==> src/rtl/collatz_pkg.sv <==
// Shared types and constants for the Collatz engine: controller states and
// the status codes reported with each result.
package collatz_pkg;

   typedef enum logic [1:0] {
      S_IDLE = 2'b00,
      S_STEP = 2'b01,
      S_DONE = 2'b10
   } state_e;

   localparam logic [1:0] ST_OK  = 2'b00;  // sequence reached 1
   localparam logic [1:0] ST_OVF = 2'b01;  // next value would not fit in W bits
   localparam logic [1:0] ST_TMO = 2'b10;  // step limit reached
   localparam logic [1:0] ST_ERR = 2'b11;  // zero seed or aborted run

endpackage

==> src/rtl/collatz_step.sv <==
// One Collatz iteration: x/2 for even x, 3x+1 (or (3x+1)/2 in shortcut mode)
// for odd x. The odd branch is evaluated two bits wider than the datapath so
// that an out-of-range result is detected instead of silently truncated.
module collatz_step #(
   parameter int W        = 16,
   parameter bit SHORTCUT = 1'b0
) (
   input  logic [W-1:0] x,
   output logic [W-1:0] next,
   output logic         ovf
);

   logic [W+1:0] x_ext_s;
   logic [W+1:0] t_s;
   logic [W+1:0] cand_s;

   // Compute the wide candidate value and flag any bits above the datapath.
   always_comb begin
      x_ext_s = {2'b00, x};
      t_s     = (x_ext_s << 1) + x_ext_s + {{(W+1){1'b0}}, 1'b1};
      if (x[0]) begin
         if (SHORTCUT) begin
            cand_s = t_s >> 1;
         end else begin
            cand_s = t_s;
         end
      end else begin
         cand_s = x_ext_s >> 1;
      end
      next = cand_s[W-1:0];
      ovf  = |cand_s[W+1:W];
   end

endmodule

==> src/rtl/collatz_engine.sv <==
// Collatz-sequence engine: accepts a seed over a start/busy/done handshake,
// iterates one step per clock and reports step count, peak value and status.
module collatz_engine
   import collatz_pkg::*;
#(
   parameter int W         = 16,
   parameter int SW        = 10,
   parameter int MAX_STEPS = 1000,
   parameter bit SHORTCUT  = 1'b0
) (
   input  logic          clk,
   input  logic          rst,
   input  logic          start,
   input  logic [W-1:0]  seed,
   input  logic          abort,
   output logic          busy,
   output logic          done,
   output logic [SW-1:0] steps,
   output logic [W-1:0]  peak,
   output logic [1:0]    status
);

   // The step counter must be able to hold the limit without wrapping.
   if ((MAX_STEPS < 0) || (MAX_STEPS >= (2 ** SW))) begin : g_bad_max_steps
      $error("collatz_engine: MAX_STEPS must be in [0, 2**SW)");
   end

   localparam logic [SW-1:0] MAX_S  = SW'(MAX_STEPS);
   localparam logic [W-1:0]  X_ONE  = {{(W-1){1'b0}}, 1'b1};
   localparam logic [SW-1:0] S_INC  = {{(SW-1){1'b0}}, 1'b1};

   state_e        state_q,  state_d;
   logic [W-1:0]  x_q,      x_d;
   logic [SW-1:0] steps_q,  steps_d;
   logic [W-1:0]  peak_q,   peak_d;
   logic [1:0]    status_q, status_d;
   logic          busy_q,   busy_d;
   logic          done_q,   done_d;

   logic [W-1:0]  next_s;
   logic          ovf_s;

   collatz_step #(
      .W        (W),
      .SHORTCUT (SHORTCUT)
   ) u_step (
      .x    (x_q),
      .next (next_s),
      .ovf  (ovf_s)
   );

   // Controller: next state, datapath updates and registered-output values.
   always_comb begin
      state_d  = state_q;
      x_d      = x_q;
      steps_d  = steps_q;
      peak_d   = peak_q;
      status_d = status_q;

      case (state_q)
         S_IDLE: begin
            if (start) begin
               if (seed != {W{1'b0}}) begin
                  x_d      = seed;
                  peak_d   = seed;
                  steps_d  = {SW{1'b0}};
                  status_d = ST_OK;
                  state_d  = S_STEP;
               end else begin
                  peak_d   = {W{1'b0}};
                  steps_d  = {SW{1'b0}};
                  status_d = ST_ERR;
                  state_d  = S_DONE;
               end
            end else begin
               state_d = S_IDLE;
            end
         end

         S_STEP: begin
            if (abort) begin
               status_d = ST_ERR;
               state_d  = S_DONE;
            end else if (x_q == X_ONE) begin
               status_d = ST_OK;
               state_d  = S_DONE;
            end else if (steps_q == MAX_S) begin
               status_d = ST_TMO;
               state_d  = S_DONE;
            end else if (ovf_s) begin
               // Keep x, steps and peak at the last representable value.
               status_d = ST_OVF;
               state_d  = S_DONE;
            end else begin
               x_d     = next_s;
               steps_d = steps_q + S_INC;
               if (next_s > peak_q) begin
                  peak_d = next_s;
               end else begin
                  peak_d = peak_q;
               end
            end
         end

         S_DONE: begin
            state_d = S_IDLE;
         end

         default: begin
            state_d = S_IDLE;
         end
      endcase

      busy_d = (state_d == S_STEP);
      done_d = (state_d == S_DONE);
   end

   // State and output registers; reset discards any run in progress.
   always_ff @(posedge clk) begin
      if (rst) begin
         state_q  <= S_IDLE;
         x_q      <= {W{1'b0}};
         steps_q  <= {SW{1'b0}};
         peak_q   <= {W{1'b0}};
         status_q <= ST_OK;
         busy_q   <= 1'b0;
         done_q   <= 1'b0;
      end else begin
         state_q  <= state_d;
         x_q      <= x_d;
         steps_q  <= steps_d;
         peak_q   <= peak_d;
         status_q <= status_d;
         busy_q   <= busy_d;
         done_q   <= done_d;
      end
   end

   assign busy   = busy_q;
   assign done   = done_q;
   assign steps  = steps_q;
   assign peak   = peak_q;
   assign status = status_q;

endmodule
==> config.mk <==
export PLATFORM = ihp-sg13g2
export DESIGN_NAME = collatz_engine
export DESIGN_NICKNAME = d
export VERILOG_FILES = /design/src/rtl/collatz_pkg.sv /design/src/rtl/collatz_step.sv /design/src/rtl/collatz_engine.sv
export SDC_FILE = /design/constraint.sdc
export NUM_CORES = 1
export LEC_CHECK = 0
export BUFFER_PORTS_ARGS = -buffer_cell sg13g2_buf_2
export CAP_MARGIN = 20
export CORE_ASPECT_RATIO = 0.5
export CORE_MARGIN = 20
export CORE_UTILIZATION = 49
export CTS_BUF_LIST = sg13g2_buf_4 sg13g2_buf_8
export DETAILED_ROUTE_END_ITERATION = 10
export GPL_TIMING_DRIVEN = 0
export PLACE_DENSITY = 0.66
export SLEW_MARGIN = 20
export SYNTH_ARGS = -nofsm -noshare
export SYNTH_HDL_FRONTEND = slang
export SYNTH_SLANG_ARGS = --single-unit
==> constraint.sdc <==
create_clock -name clk -period 5.04 [get_ports clk]
set_input_delay 0.756 -clock clk [delete_from_list [all_inputs] [get_ports clk]]
set_output_delay 0.756 -clock clk [all_outputs]
set_load 0.05 [all_outputs]
==> ihp-sg13g2_excerpts/config.mk <==
# Some lines of ihp-sg13g2/config.mk
# A value set with ?= is a default, which the design's own settings replace.
export DONT_USE_CELLS += \
sg13g2_lgcp_1 \
sg13g2_sighold \
sg13g2_slgcp_1 \
sg13g2_dfrbp_2
export IO_PLACER_V ?= Metal2
export IO_PLACER_H ?= Metal3
export MIN_ROUTING_LAYER    ?= Metal2
export MAX_ROUTING_LAYER    ?= Metal5
==> ihp-sg13g2_excerpts/tech.lef <==
# Some lines of ihp-sg13g2/lef/sg13g2_tech.lef
LAYER Metal1
  TYPE ROUTING ;
  DIRECTION HORIZONTAL ;
  PITCH 0.42 ;
  WIDTH 0.16 ;
END Metal1
LAYER Metal2
  TYPE ROUTING ;
  DIRECTION VERTICAL ;
  PITCH 0.48 ;
  WIDTH 0.20 ;
END Metal2
LAYER Metal3
  TYPE ROUTING ;
  DIRECTION HORIZONTAL ;
  PITCH 0.42 ;
  WIDTH 0.20 ;
END Metal3
LAYER Metal4
  TYPE ROUTING ;
  DIRECTION VERTICAL ;
  PITCH 0.48 ;
  WIDTH 0.20 ;
END Metal4
LAYER Metal5
  TYPE ROUTING ;
  DIRECTION HORIZONTAL ;
  PITCH 0.42 ;
  WIDTH 0.20 ;
END Metal5
# Some lines of ihp-sg13g2/lef/sg13g2_stdcell.lef
SITE CoreSite
  CLASS CORE ;
  SIZE 0.48 BY 3.78 ;
END CoreSite
==> ihp-sg13g2_excerpts/setRC.tcl <==
# Some lines of ihp-sg13g2/setRC.tcl
# Resistance in kohm and capacitance in pF, per um of wire. Final timing uses extracted values instead.
set_layer_rc -layer Metal2 -resistance 2.53519E-03 -capacitance 1.69121E-04
set_layer_rc -layer Metal3 -resistance 1.54329E-03 -capacitance 1.82832E-04
set_layer_rc -layer Metal4 -resistance 6.31424E-04 -capacitance 1.66454E-04
set_layer_rc -layer Metal5 -resistance 6.84051E-04 -capacitance 8.57431E-05
set_wire_rc -signal -resistance 2.07259E-03 -capacitance 1.73072E-04
set_wire_rc -clock -resistance 2.48603E-03 -capacitance 1.44812E-04
==> ihp-sg13g2_excerpts/cells.lib <==
/* Excerpt of the cell library that the flow read, with its values unchanged. Cells: for some kinds
   of gate, the type with the most instances after synthesis of run 1. Some cells of the worst setup
   path after layout of run 1 are included. Delay tables are given for some arcs of that path, cut
   to the rows and columns near its slews and loads. Of an arc's conditions, only those that set its
   delay on the path are kept. Everything else is left out. */
/* ihp-sg13g2/lib/sg13g2_stdcell_typ_1p20V_25C.lib */
library (sg13g2_stdcell_typ_1p20V_25C) {
  delay_model : table_lookup;
  capacitive_load_unit (1,pf);
  leakage_power_unit : "1pW";
  time_unit : "1ns";
  voltage_unit : "1V";
  nom_temperature : 25;
  nom_voltage : 1.2;
  operating_conditions (sg13g2_stdcell_typ_1p20V_25C) {
    process : 1;
    temperature : 25;
    voltage : 1.2;
  }
  lu_table_template (TIMING_DELAY_7x7ds1) {
    variable_1 : input_net_transition;
    variable_2 : total_output_net_capacitance;
  }
  cell (sg13g2_a21oi_1) {
    area : 9.072;
    cell_leakage_power : 114.477;
    pin (Y) {
      direction : "output";
      function : "!((A1*A2)+B1)";
    }
    pin (A1) {
      direction : "input";
      capacitance : 0.00301392;
      rise_capacitance : 0.00298592;
      fall_capacitance : 0.00304192;
    }
    pin (A2) {
      direction : "input";
      capacitance : 0.00304949;
      rise_capacitance : 0.00309582;
      fall_capacitance : 0.00300316;
    }
    pin (B1) {
      direction : "input";
      capacitance : 0.00287829;
      rise_capacitance : 0.0029488;
      fall_capacitance : 0.00280779;
    }
  }
  cell (sg13g2_a22oi_1) {
    area : 10.8486;
    pin (Y) {
      direction : "output";
      function : "!((A1*A2)+(B1*B2))";
      timing () {
        related_pin : "A2";
        timing_sense : negative_unate;
        timing_type : combinational;
        when : "(A1 * B1)";
        cell_fall (TIMING_DELAY_7x7ds1) {
          index_1 ("0.0186, 0.0966, 0.174");
          index_2 ("0.001, 0.0234");
          values ( \
            "0.0483823, 0.143352", \
            "0.0785711, 0.180684", \
            "0.0991092, 0.213344" \
          );
        }
      }
    }
    pin (A1) {
      direction : "input";
      capacitance : 0.00310361;
      rise_capacitance : 0.00308057;
      fall_capacitance : 0.00312665;
    }
    pin (A2) {
      direction : "input";
      capacitance : 0.00309569;
      rise_capacitance : 0.00314706;
      fall_capacitance : 0.00304433;
    }
    pin (B1) {
      direction : "input";
      capacitance : 0.00303787;
      rise_capacitance : 0.00317505;
      fall_capacitance : 0.0029007;
    }
    pin (B2) {
      direction : "input";
      capacitance : 0.00301539;
      rise_capacitance : 0.00307879;
      fall_capacitance : 0.002952;
    }
  }
  cell (sg13g2_buf_4) {
    area : 14.5152;
    pin (X) {
      direction : "output";
      function : "A";
      timing () {
        related_pin : "A";
        timing_sense : positive_unate;
        timing_type : combinational;
        cell_fall (TIMING_DELAY_7x7ds1) {
          index_1 ("0.0186, 0.0966");
          index_2 ("0.001, 0.0936");
          values ( \
            "0.0624446, 0.126646", \
            "0.0998451, 0.165055" \
          );
        }
      }
    }
    pin (A) {
      direction : "input";
      capacitance : 0.00370215;
      rise_capacitance : 0.0038592;
      fall_capacitance : 0.00354511;
    }
  }
  cell (sg13g2_dfrbpq_1) {
    area : 48.9888;
    pin (Q) {
      direction : "output";
      function : "IQ";
      timing () {
        related_pin : "CLK";
        timing_sense : non_unate;
        timing_type : rising_edge;
        cell_rise (TIMING_DELAY_7x7ds1) {
          index_1 ("0.0186, 0.0966, 0.174");
          index_2 ("0.001, 0.0234");
          values ( \
            "0.156312, 0.221556", \
            "0.193883, 0.259702", \
            "0.219552, 0.28525" \
          );
        }
      }
    }
    pin (CLK) {
      direction : "input";
      capacitance : 0.00276968;
      rise_capacitance : 0.00296935;
      fall_capacitance : 0.00253673;
    }
    pin (D) {
      direction : "input";
      capacitance : 0.00141962;
      rise_capacitance : 0.00140953;
      fall_capacitance : 0.00142972;
    }
    pin (RESET_B) {
      direction : "input";
      capacitance : 0.00508666;
      rise_capacitance : 0.00509659;
      fall_capacitance : 0.00507838;
    }
    ff (IQ,IQN) {
      clear : "RESET_B'";
      clocked_on : "CLK";
      next_state : "D";
    }
  }
  cell (sg13g2_nand2_1) {
    area : 7.2576;
    cell_leakage_power : 81.2456;
    pin (Y) {
      direction : "output";
      function : "!(A*B)";
    }
    pin (A) {
      direction : "input";
      capacitance : 0.00288593;
      rise_capacitance : 0.00292764;
      fall_capacitance : 0.00284422;
    }
    pin (B) {
      direction : "input";
      capacitance : 0.00297812;
      rise_capacitance : 0.00309603;
      fall_capacitance : 0.0028602;
    }
  }
  cell (sg13g2_nand4_1) {
    area : 10.8864;
    pin (Y) {
      direction : "output";
      function : "!(A*B*C*D)";
      timing () {
        related_pin : "B";
        timing_sense : negative_unate;
        timing_type : combinational;
        cell_fall (TIMING_DELAY_7x7ds1) {
          index_1 ("0.174, 0.3294, 0.6408");
          index_2 ("0.001, 0.0234");
          values ( \
            "0.115536, 0.311595", \
            "0.142168, 0.366828", \
            "0.179651, 0.458491" \
          );
        }
      }
    }
    pin (A) {
      direction : "input";
      capacitance : 0.00287103;
      rise_capacitance : 0.00290247;
      fall_capacitance : 0.00283958;
    }
    pin (B) {
      direction : "input";
      capacitance : 0.00301034;
      rise_capacitance : 0.00310698;
      fall_capacitance : 0.00291369;
    }
    pin (C) {
      direction : "input";
      capacitance : 0.00302907;
      rise_capacitance : 0.00313842;
      fall_capacitance : 0.00291972;
    }
    pin (D) {
      direction : "input";
      capacitance : 0.00299934;
      rise_capacitance : 0.00312127;
      fall_capacitance : 0.00287742;
    }
  }
  cell (sg13g2_nor2_1) {
    area : 7.2576;
    cell_leakage_power : 82.9235;
    pin (Y) {
      direction : "output";
      function : "!(A+B)";
    }
    pin (A) {
      direction : "input";
      capacitance : 0.00304068;
      rise_capacitance : 0.00301218;
      fall_capacitance : 0.00306918;
    }
    pin (B) {
      direction : "input";
      capacitance : 0.00291906;
      rise_capacitance : 0.00299277;
      fall_capacitance : 0.00284534;
    }
  }
  cell (sg13g2_o21ai_1) {
    area : 9.072;
    cell_leakage_power : 126.64;
    pin (Y) {
      direction : "output";
      function : "!((A1+A2)*B1)";
    }
    pin (A1) {
      direction : "input";
      capacitance : 0.00337155;
      rise_capacitance : 0.00346418;
      fall_capacitance : 0.00327892;
    }
    pin (A2) {
      direction : "input";
      capacitance : 0.0033406;
      rise_capacitance : 0.00352754;
      fall_capacitance : 0.00315366;
    }
    pin (B1) {
      direction : "input";
      capacitance : 0.00320963;
      rise_capacitance : 0.00329962;
      fall_capacitance : 0.00311964;
    }
  }
  cell (sg13g2_or3_1) {
    area : 12.7008;
    pin (X) {
      direction : "output";
      function : "(A+B+C)";
      timing () {
        related_pin : "B";
        timing_sense : positive_unate;
        timing_type : combinational;
        cell_fall (TIMING_DELAY_7x7ds1) {
          index_1 ("0.174, 0.3294, 0.6408");
          index_2 ("0.001, 0.0234");
          values ( \
            "0.177169, 0.254006", \
            "0.209146, 0.28931", \
            "0.253286, 0.340232" \
          );
        }
      }
    }
    pin (A) {
      direction : "input";
      capacitance : 0.00259423;
      rise_capacitance : 0.00260481;
      fall_capacitance : 0.00258366;
    }
    pin (B) {
      direction : "input";
      capacitance : 0.00252763;
      rise_capacitance : 0.00256438;
      fall_capacitance : 0.00249088;
    }
    pin (C) {
      direction : "input";
      capacitance : 0.00240308;
      rise_capacitance : 0.00249939;
      fall_capacitance : 0.00230678;
    }
  }
}
; Cells and area after synthesis of run 1, for the excerpt's cell types
[synth_cell_usage]
columns = cell, n, area_um2
row1 = o21ai_1, 57, 517.1
row2 = nand2_1, 57, 413.7
row3 = a21oi_1, 54, 489.9
row4 = nor2_1, 50, 362.9
row5 = dfrbpq_1, 46, 2253.5
row6 = or3_1, 19, 241.3
row7 = a22oi_1, 12, 130.2
row8 = buf_4, 10, 145.2
row9 = nand4_1, 10, 108.9
row10 = other types (26), 265, 2832.3
row11 = total, 580, 7494.8

; Worst setup path after layout of run 1, arc by arc
; Extracted parasitics: loads include the wires, and delays are computed at the effective capacitance, not at the whole load.
[layout_launch]
path_type = reg2reg
launch_clock_arrival_ns = 0.1816
[layout_arcs]
columns = cell, pins, edges, input_wire_delay_ns, input_slew_ns, load_pF, cell_delay_ns, t_out_ns
row1 = dfrbpq_1, CLK->Q, rise->rise, 0.0000, 0.0303, 0.0084, 0.1836, 0.3652
row2 = buf_2, A->X, rise->rise, 0.0001, 0.0442, 0.0114, 0.0843, 0.4496
row3 = buf_1, A->X, rise->rise, 0.0001, 0.0349, 0.0368, 0.1596, 0.6092
row4 = buf_2, A->X, rise->rise, 0.0004, 0.1553, 0.0152, 0.1341, 0.7438
row5 = buf_1, A->X, rise->rise, 0.0001, 0.0458, 0.0354, 0.1603, 0.9042
row6 = buf_2, A->X, rise->rise, 0.0006, 0.1496, 0.0138, 0.1302, 1.0351
row7 = buf_1, A->X, rise->rise, 0.0001, 0.0433, 0.0500, 0.1998, 1.2350
row8 = buf_2, A->X, rise->rise, 0.0008, 0.2081, 0.0198, 0.1556, 1.3913
row9 = buf_1, A->X, rise->rise, 0.0001, 0.0560, 0.0527, 0.2130, 1.6044
row10 = buf_1, A->X, rise->rise, 0.0005, 0.2191, 0.0156, 0.1565, 1.7613
row11 = buf_1, A->X, rise->rise, 0.0002, 0.0750, 0.0432, 0.1946, 1.9560
row12 = nand4_1, B->Y, rise->fall, 0.0002, 0.1808, 0.0039, 0.1419, 2.0982
row13 = nand4_1, C->Y, fall->rise, 0.0000, 0.1000, 0.0098, 0.0960, 2.1942
row14 = a221oi_1, C1->Y, rise->fall, 0.0002, 0.0725, 0.0167, 0.0887, 2.2831
row15 = o21ai_1, A2->Y, fall->rise, 0.0004, 0.1465, 0.0094, 0.1665, 2.4500
row16 = a22oi_1, A2->Y, rise->fall, 0.0001, 0.1382, 0.0052, 0.1098, 2.5599
row17 = buf_4, A->X, fall->fall, 0.0000, 0.0813, 0.0379, 0.1182, 2.6781
row18 = buf_4, A->X, fall->fall, 0.0004, 0.0437, 0.0248, 0.0909, 2.7695
row19 = buf_1, A->X, fall->fall, 0.0000, 0.0332, 0.0553, 0.1837, 2.9532
row20 = or3_1, B->X, fall->fall, 0.0032, 0.1756, 0.0060, 0.1948, 3.1512
row21 = a21oi_1, A2->Y, fall->rise, 0.0001, 0.0442, 0.0043, 0.0835, 3.2348
[layout_path_end]
arrival_ns = 3.2349
t_required_ns = 5.0878
setup_slack_ns = 1.8529

==> reports/metrics.cfg, run 1 <==
[setup_path]
crit_required_ns = 5.09
cp_num_buf_inv = 13
crit_chain = buf_2, buf_1, buf_2, buf_1, buf_2, buf_1, buf_2, buf_1, buf_1, buf_1, nand4_1, nand4_1, a221oi_1, o21ai_1, a22oi_1, buf_4, buf_4, buf_1, or3_1, a21oi_1
end_kind = flip-flop
crit_fanout = 8
crit_slowest_cell = buf_1
crit_family = buffers and inverters
critPathMaxStageDelay_ns = 0.21
start_kind = flip-flop
reg2reg_depth = 20
cp.arrival_ns = 3.23
path_class = reg2reg
cp_common_cell = buf_1
cp.depth = 20

[place]
dpl-instance-area_sq_um = 8530
dp_hpwl_microns = 16500
io_buffers = 48
gp_congestion = 0.514
dp.cells = 711

[die]
io_pins = 50
dieHeight_microns = 127
initial_core_util_pct = 51.6
dieArea_sq_um = 27400
die_w_microns = 215
tap_cells = 0
core_area_sq_um = 14500
rows = 22

[cts]
clock_sinks = 46
cts_resized = 0
insertion_delay_ns = 0.18
cts_buffers = 9
htreeDepth = 3
post-cts-setup-buffers = 0
clockBufferDepth = 2
clockRootBuffer = buf_8
clk_pin_slew_ns = 0.03
hold_buffers = 0
cts_tree = done

[sta]
finalHoldViolations = 0
tightest_slew_ns = 0.396
slew_headroom_pct = 84.2
finalSetupViolCount = 0
rsz0062_at_grt = no
setup_tns_ns = 0
drv_fanout = 0
final-max-slew-violation-count = 0
max_freq_ghz = 0.314
period_share_pct = 63.2
clock_skew_ns = 0.00555
min_period_ns = 3.19

[final_layout]
layout.cells.non_filler = 722
post-route-cell-area_sq_um = 8760
diodes = 0
drive_gt1_share_pct = 12.2
syn_to_final_growth_pct = 16.8
nets = 742

[pwr]
p_total_mw = 1.59
p_leak_nw = 393
power.density_nw_per_um2 = 182
vdd_drop_max_mv = 4.02

[route]
wl_per_cell_microns = 28.4
initialDrtViolationCount = 241
ant_nets = 0
drc_errors = 0
routed_wl_microns = 20500
drt-pass1-iter-count = 5
vias = 4640
vias_per_cell = 6.43

[synthesis]
synth_top_area_share_pct = 30.1
netlist_area_sq_um = 7500
synthXorXnorAreaFrac_pct = 3.49
ys_seq_area_share_pct = 30.1
synth-simple-area-share_pct = 33.1
synthTopCellsByArea = dfrbpq_1, o21ai_1, a21oi_1
synth_cells = 580
ys_types = 35
ys_ff_latch = 46
synth_warnings = 1
synth_comb_area_leader = simple AND/OR/NAND/NOR gates
synth_top_area_cell = dfrbpq_1
yosys-top-cells-count = nand2_1, o21ai_1, a21oi_1
synth_top_flop_cell = dfrbpq_1
muxShareOfSynthArea_pct = 5.57
syn_avg_cell_area_sq_um = 12.9
synth-compound-area-share_pct = 19.6

[worst_hold_path]
hp-class = reg2reg
min_path_cells = 2

[grt]
grt_pass1_vias = 4530
grtUsageTotal_pct = 10.1
overflow = 0
grt_max_degree = 9
antenna_found_initial = 0
grt_first_pass_wirelength_microns = 31100

[run_status]
status = finished, final reports clean

[flow_run]
cap_violations = 0

==> cell usage in the layout, fill, tap and decap left out, types with 19 or more instances in the layout <==
master    instances
a21oi_1          54
buf_1            63
buf_2            61
dfrbpq_1         46
inv_1            27
mux2_1           23
nand2_1          57
nand3_1          23
nor2_1           50
nor2b_1          25
o21ai_1          57
or3_1            19
tiehi            46
==> cells by family after synthesis <==
kind of cell,count (synthesis)
compound gates,147
xor+xnor,18
buf+inv,74
flops,46
mux,23
other cells,1
simple gates,271
==> sequential cells by signal, summed over array words and instances, names as in the netlist <==
register,count
peak,16
x_q,16
steps,10
status,2
busy,1
done,1
==> per-stage QoR <==
step | setup WS, ns | utilization [%] | hold WS, ns
6_report | 1.85 | 60.3 | 0.307
5_1_grt | 1.65 | 60.3 | 0.318
4_1_cts | 1.90 | 60.3 | 0.304
3_5_place_dp | 1.91 | 58.7 | 0.294
3_3_place_gp | 2.59 | 56.8 | 0.296
2_1_floorplan | 3.03 | - | 0.355
==> worst reg2reg max path: cells and delay by family, from the launching register on <==
kind	cells	stage delay [ns]
AOI/OAI and AO/OA	4	0.45
buffers and inverters	13	1.97
DFF	1	0.18
and+or+nand+nor	3	0.44
==> layer usage <==
layer   wire length (microns)  vias up  share of wire (%)  track usage (%)
Metal1                      -     2299                  -                -
Metal2                   8930     2138                 44             21.9
Metal3                  10500      195                 51             18.8
Metal4                   1080        8                5.2           0.0998
Metal5                     55        -               0.27                0
==> power breakdown <==
group | switching (mW) | internal [mW]
logic | 0.469 | 0.284
registers | 0.0303 | 0.576
clock network | 0.103 | 0.132
total | 0.602 | 0.992
==> area by class of cell <==
| cell class | instances | area (sq um) |
|---|---|---|
| Clock buffer | 9 | 212 |
| Sequential cell | 46 | 2250 |
| Inverter | 25 | 136 |
| Clock inverter | 2 | 10.9 |
| Buffer | 49 | 468 |
| Multi-Input combinational cell | 459 | 4630 |
| Fill cell | 849 | 5770 |
| Tie cell | 46 | 334 |
| Timing Repair Buffer | 86 | 711 |
==> final timing paths <==
check	start	slack, ns	endpoint
worst min-delay path	status[1]$_SDFFE_PP0P_	0.31	status[1]$_SDFFE_PP0P_
worst max-delay path	x_q[0]$_SDFFE_PP0P_	1.85	peak[8]$_SDFFE_PP0P_
worst max register to register	x_q[0]$_SDFFE_PP0P_	1.85	peak[8]$_SDFFE_PP0P_
worst min register to register	status[1]$_SDFFE_PP0P_	0.31	status[1]$_SDFFE_PP0P_
(Power assumes the default switching activity.)
==> run 2, diff against run 1 <==
Settings changed: PLACE_DENSITY 0.66 to 0.68.
Clock period 5.04 ns to 2.8 ns, I/O delays scaled along.
==> run 2 against run 1 <==
- via count shrank 0.75%
- register-to-register slack lost 1.7 ns
- core utilization grew 0.85 points
- clock skew shrank 0.0015 ns
- cell area grew 1.4%
- worst setup slack lost 1.7 ns
- count of clock-buffer cells in the layout is the same
- combinational power grew 86%
- non-clock buffer count is the same
- largest power group unchanged
==> reports/metrics.cfg, run 2 (same netlist as run 1, synthesis figures left out) <==
[final_layout]
nets = 742  ; unchanged
diodes = 0  ; unchanged
fillers = 844  ; -0.59%
mostFrequentLayoutCell = buf_2
drive_gt1_share_pct = 15.1  ; +2.9 points
final_core_util_pct = 61.1  ; +0.85 points
regArea_sq_um = 2250  ; unchanged
post-route-cell-area_sq_um = 8880  ; +1.4%
syn_to_final_growth_pct = 18.5
multi_input_area_sq_um = 4670  ; +0.82%
final_cell_mix = buf_2, o21ai_1, nand2_1

[setup_path]
path_class = reg2reg
cp.arrival_ns = 2.66  ; -0.57 ns
crit_required_ns = 2.81  ; -2.28 ns
end_kind = flip-flop
start_kind = flip-flop
crit_fanout = 8  ; unchanged

[cts]
cts_buffers = 9  ; unchanged
cts_tree = done
clockBufferDepth = 2  ; unchanged
clockRootBuffer = buf_8
clock_sinks = 46  ; unchanged
clk_pin_slew_ns = 0.03  ; about the same
htreeDepth = 3  ; unchanged
insertion_delay_ns = 0.18  ; about the same

[sta]
final-max-slew-violation-count = 0  ; unchanged
finalHoldViolations = 0  ; unchanged
max_freq_ghz = 0.378  ; +20%
clock_skew_ns = 0.00402  ; -0.00153 ns
period_share_pct = 94.5  ; +31 points
min_period_ns = 2.65  ; -0.542 ns
finalSetupViolCount = 0  ; unchanged
tightest_slew_ns = 0.372  ; -0.0237 ns
drv_fanout = 0  ; unchanged
slew_headroom_pct = 85.2  ; +0.94 points

[die]
dieArea_sq_um = 27400  ; unchanged
dieHeight_microns = 127  ; unchanged
initial_core_util_pct = 51.6  ; unchanged
tap_cells = 0  ; unchanged
die_w_microns = 215  ; unchanged
core_area_sq_um = 14500  ; unchanged
rows = 22  ; unchanged
io_pins = 50  ; unchanged

[grt]
overflow = 0  ; unchanged
grt_first_pass_wirelength_microns = 30900  ; -0.81%
grt_max_degree = 9  ; unchanged
grt_pass1_vias = 4545  ; +0.33%
antenna_found_initial = 0  ; unchanged
grtUsageTotal_pct = 10.0  ; -0.097 points

[route]
routed_wl_microns = 20500  ; -0.31%
vias = 4605  ; -0.75%
drt-pass1-iter-count = 4  ; -1
wl_per_cell_microns = 28.3  ; -0.31%
drc_errors = 0  ; unchanged
initialDrtViolationCount = 284  ; +18%
ant_nets = 0  ; unchanged
vias_per_cell = 6.38  ; -0.75%

[run_status]
status = finished, final reports clean

[pwr]
p_leak_nw = 388  ; -1.1%
vdd_drop_max_mv = 9.05  ; +130%
power.density_nw_per_um2 = 328  ; +80%

[worst_hold_path]
hp-class = reg2reg

[place]
gp_congestion = 0.505  ; -1.7%
dp_hpwl_microns = 16200  ; -1.8%
io_buffers = 48  ; unchanged
dpl-instance-area_sq_um = 8530  ; unchanged

[flow_run]
cap_violations = 0  ; unchanged

==> run 2: critical path: stages, from the launching register on <==
cell	delay, ns
dfrbpq_1	0.17
buf_4	0.07
buf_1	0.15
or2_1	0.17
a221oi_1	0.28
nor2b_2	0.22
o21ai_1	0.19
a21oi_2	0.16
a21oi_2	0.13
nand2_1	0.05
buf_1	0.12
buf_2	0.18
buf_1	0.16
buf_2	0.18
nor2_1	0.06
nor3_1	0.18
==> run 2: stage by stage <==
stage / setup WS (ns) / instances / setup TNS, ns / total power [mW] / hold slack (ns)
final: 0.154 / 722 / 0 / 2.91 / 0.299
after global routing: -0.0128 / 722 / -0.0165 / 3.06 / 0.318
after floorplan: 0.791 / 625 / 0 / 2.02 / 0.355
after CTS: 0.0282 / 722 / 0 / 2.85 / 0.306
after detailed placement: -0.287 / 711 / -2.67 / 2.41 / 0.297
after global placement: 0.394 / 673 / 0 / 2.35 / 0.294
==> run 2: area by class of cell <==
type                            instances  share of cell area (%)
Inverter                               25                    1.53
Multi-Input combinational cell        459                    52.6
Sequential cell                        46                    25.4
Clock inverter                          2                   0.123
Clock buffer                            9                    2.39
Timing Repair Buffer                   86                    8.79
Buffer                                 49                    5.46
Tie cell                               46                    3.76
==> run 2: repair_timing <==
action                     CTS  global route
setup endpoints to repair   15            23
hold buffers                 0             0
pin swaps                    0             7
gates resized for setup      9            20
setup buffers                0             0
==> run 2: power breakdown <==
| group | total, mW | switching (mW) | internal, mW |
|---|---|---|---|
| Combinational | 1.40 | 0.847 | 0.549 |
| Sequential | 1.09 | 0.0561 | 1.04 |
| Clock | 0.427 | 0.188 | 0.239 |
| Total | 2.91 | 1.09 | 1.82 |
==> run 2: metal layers <==
metal,track usage (%),wire length [microns]
Metal2,21.9,9130
Metal3,18.1,10000
Metal4,0.183,1040
Metal5,0.270,295
==> run 2: path summary, 6_finish.rpt <==
path | start | end | slack [ns] | depth (start not counted)
setup / recovery | x_q[8]$_SDFFE_PP0P_ | x_q[3]$_SDFFE_PP0P_ | 0.15 | 15
hold reg to reg | status[0]$_SDFFE_PP0P_ | status[0]$_SDFFE_PP0P_ | 0.30 | 2
hold / removal | status[0]$_SDFFE_PP0P_ | status[0]$_SDFFE_PP0P_ | 0.30 | 2
setup reg to reg | x_q[8]$_SDFFE_PP0P_ | x_q[3]$_SDFFE_PP0P_ | 0.15 | 15
==> run 3, diff against run 2 <==
Settings changed: PLACE_DENSITY 0.68 to 0.69, SYNTH_HIERARCHICAL set to 1.
==> run 3 against run 2 <==
- critical endpoint is now peak[14]$_SDFFE_PP0P_
- sequential power down 6%
- combinational power down 49%
- critical path type unchanged
- synthesized cell count down 14%
- count of clock-buffer cells in the layout unchanged
- sequential share of layout area up 1.7 points
- clock power down 4%
==> reports/metrics.cfg, run 3 <==
[route]
drc_errors = 0  ; unchanged
vias_per_cell = 5.87  ; -8.0%
vias = 3756  ; -18%
initialDrtViolationCount = 246  ; -13%
ant_nets = 0  ; unchanged
routed_wl_microns = 16200  ; -21%
drt-pass1-iter-count = 4  ; unchanged
wl_per_cell_microns = 25.2  ; -11%

[sta]
tightest_slew_ns = 0.331  ; -0.0412 ns
slew_headroom_pct = 86.8  ; +1.6 points
drv_fanout = 0  ; unchanged
final-max-slew-violation-count = 0  ; unchanged
finalSetupViolCount = 0  ; unchanged
clock_skew_ns = 0.00476  ; +0.000737 ns
fin_ws_ns = 0.100  ; -0.0541 ns
setup_tns_ns = 0  ; unchanged
finalHoldViolations = 0  ; unchanged
max_freq_ghz = 0.370  ; -2.0%
period_share_pct = 96.4  ; +1.9 points
min_period_ns = 2.70  ; +0.0541 ns
hold_ws_ns = 0.298  ; -0.00157 ns

[die]
rows = 21  ; -4.5%
dieHeight_microns = 124  ; -2.4%
io_pins = 50  ; unchanged
core_area_sq_um = 13400  ; -8.0%
initial_core_util_pct = 52.2  ; +0.63 points
dieArea_sq_um = 26000  ; -5.1%
tap_cells = 0  ; unchanged
die_w_microns = 209  ; -2.8%

[worst_hold_path]
hp-class = reg2reg
min_path_cells = 2  ; unchanged
min_from = status[0]$_SDFFE_PP0P_
hold_path_end = status[0]$_SDFFE_PP0P_

[synthesis]
synth_top_flop_cell = dfrbpq_1
yosys-top-cells-count = nor2_1, dfrbpq_1, nor2b_1
synth_top_area_cell = dfrbpq_1
synthTopCellsByArea = dfrbpq_1, nor2_1, mux2_1
ys_types = 38  ; +8.6%
ys_seq_area_share_pct = 32.3  ; +2.2 points
synth_top_area_share_pct = 32.3  ; +2.2 points
ys_ff_latch = 46  ; unchanged
synth_warnings = 4  ; +3
synth_cells = 498  ; -14%
synth_most_common_cell = nor2_1
syn_avg_cell_area_sq_um = 14.0  ; +8.5%
netlist_area_sq_um = 6980  ; -6.8%

[grt]
antenna_found_initial = 0  ; unchanged
grt_max_degree = 9  ; unchanged
grt_pass1_vias = 3908  ; -14%
grt_first_pass_wirelength_microns = 25300  ; -18%
overflow = 0  ; unchanged
grtUsageTotal_pct = 8.40  ; -1.6 points

[setup_path]
startpoint = x_q[0]$_SDFFE_PP0P_
path_class = reg2reg
r2r_start = x_q[0]$_SDFFE_PP0P_
r2r_slack_ns = 0.10  ; -0.05 ns
crit_required_ns = 2.85  ; +0.04 ns
reg2reg_depth = 19  ; +4
end_kind = flip-flop
start_kind = flip-flop
crit_fanout = 8  ; unchanged
cp.arrival_ns = 2.75  ; +0.09 ns
timing.rr.end = peak[14]$_SDFFE_PP0P_

[final_layout]
fillers = 729  ; -14%
final_core_util_pct = 62.3  ; +1.2 points
post-route-cell-area_sq_um = 8340  ; -6.1%
diodes = 0  ; unchanged
layout.cells.non_filler = 640  ; -11%
mostFrequentLayoutCell = nor2_1
drive_gt1_share_pct = 17.7  ; +2.6 points
nets = 660  ; -11%
multi_input_area_sq_um = 4140  ; -11%
syn_to_final_growth_pct = 19.4
regArea_sq_um = 2260  ; +0.16%
final_cell_mix = nor2_1, buf_2, tiehi

[cts]
clock_sinks = 46  ; unchanged
hold_buffers = 0  ; unchanged
cts_tree = done
clockRootBuffer = buf_8
htreeDepth = 3  ; unchanged
insertion_delay_ns = 0.18  ; about the same
clk_pin_slew_ns = 0.03  ; about the same
cts_buffers = 9  ; unchanged
clockBufferDepth = 2  ; unchanged

[place]
io_buffers = 48  ; unchanged
gp_congestion = 0.528  ; +4.5%
dp.cells = 616  ; -13%
dpl-instance-area_sq_um = 7930  ; -7.1%
dp_hpwl_microns = 13400  ; -18%
post-place-ws_ns = -0.637  ; -0.350 ns

[pwr]
p_total_mw = 2.15  ; -26%
p_leak_nw = 359  ; -7.5%
power.density_nw_per_um2 = 258  ; -21%
clkPwrFrac_pct = 19.0  ; +4.4 points
p_seq_share_pct = 47.8  ; +10 points
p_sw_share_pct = 28.4  ; -9.0 points
power_frac_comb_pct = 33.2  ; -15 points
p_sw_uw = 610  ; -44%
vdd_drop_max_mv = 3.47  ; -62%
intPower_mw = 1.54  ; -16%

[run_status]
status = finished, final reports clean

[flow_run]
cap_violations = 0  ; unchanged

-- run 3: cell count changes in the layout (fill, tap and decap cells not counted), moves of 9 or more --
cell,before,now
nor2b_1,25,41
or3_1,19,1
nand2_1,57,20
nand3_1,23,12
o21ai_1,57,31
nor3_1,12,21
buf_2,70,55
buf_1,47,38
nor2_1,50,71
a21oi_1,51,33
-- run 3: power groups by stage --
stage	clock (mW)	combinational, mW	sequential [mW]
CTS	0.421	0.689	1.03
detailed placement	0	0.677	1.03
floorplan	0	0.454	1.08
finish	0.409	0.713	1.03
global route	0.444	0.769	1.03
global placement	0	0.649	1.03
-- run 3: per-layer routing --
layer / GRT usage [%] / wire length, microns
Metal2: 17.7 / 7330
Metal3: 16.0 / 8510
Metal4: 0 / 310
Metal5: 0 / 0
-- run 3: critical path: stages (launching register included) --
cell and delay [ns]:
dfrbpq_2 0.22, buf_8 0.09, buf_2 0.12, o21ai_1 0.18, a22oi_1 0.17, nand3_1 0.14, buf_1 0.09, a21oi_1 0.08
nor4_2 0.17, o21ai_1 0.13, xor2_1 0.13, nor4_2 0.15, nand4_1 0.13, buf_4 0.11, o21ai_1 0.10, a21oi_1 0.06
a21oi_2 0.11, buf_8 0.10, buf_4 0.12, mux2_1 0.17
-- run 3: worst max path at each step --
stage | endpoint | slack (ns) | depth (start not counted)
4_1_cts | peak[13]$_SDFFE_PP0P_ | 0.01 | 19
6_report | peak[14]$_SDFFE_PP0P_ | 0.10 | 19
3_3_place_gp | peak[13]$_SDFFE_PP0P_ | 0.04 | 15
2_1_floorplan | peak[10]$_SDFFE_PP0P_ | 0.55 | 15
5_1_grt | peak[14]$_SDFFE_PP0P_ | -0.05 | 18
3_5_place_dp | peak[14]$_SDFFE_PP0P_ | -0.64 | 18
-- run 3: kinds of logic (layout without fill, tap and decap cells) --
kind of cell | after synthesis | after routing | synth area share [%]
and+or+nand+nor | 235 | 235 | 30.2
AOI/OAI and AO/OA | 93 | 93 | 13.5
buffers and inverters | 60 | 157 | 8.89
DFF | 46 | 46 | 32.3
muxes | 34 | 34 | 8.99
xor gates and xnor gates | 29 | 29 | 6.03
other | 1 | 46 | 0.104
-- run 3: area by class of cell --
| cell class | instances | share of cell area (%) |
|---|---|---|
| Inverter | 32 | 2.13 |
| Clock inverter | 2 | 0.131 |
| Buffer | 28 | 5.33 |
| Multi-Input combinational cell | 391 | 49.7 |
| Sequential cell | 46 | 27.1 |
| Tie cell | 46 | 4.00 |
| Clock buffer | 9 | 2.55 |
| Timing Repair Buffer | 86 | 9.08 |
-- run 3: what timing repair did --
item                                   4_1_cts  5_1_grt
gates cloned                                 0        0
setup endpoints to repair                   16       16
resized for setup                            6       16
endpoints found under the hold margin        0        0
setup buffers                                4        9
pin swaps                                    3       11
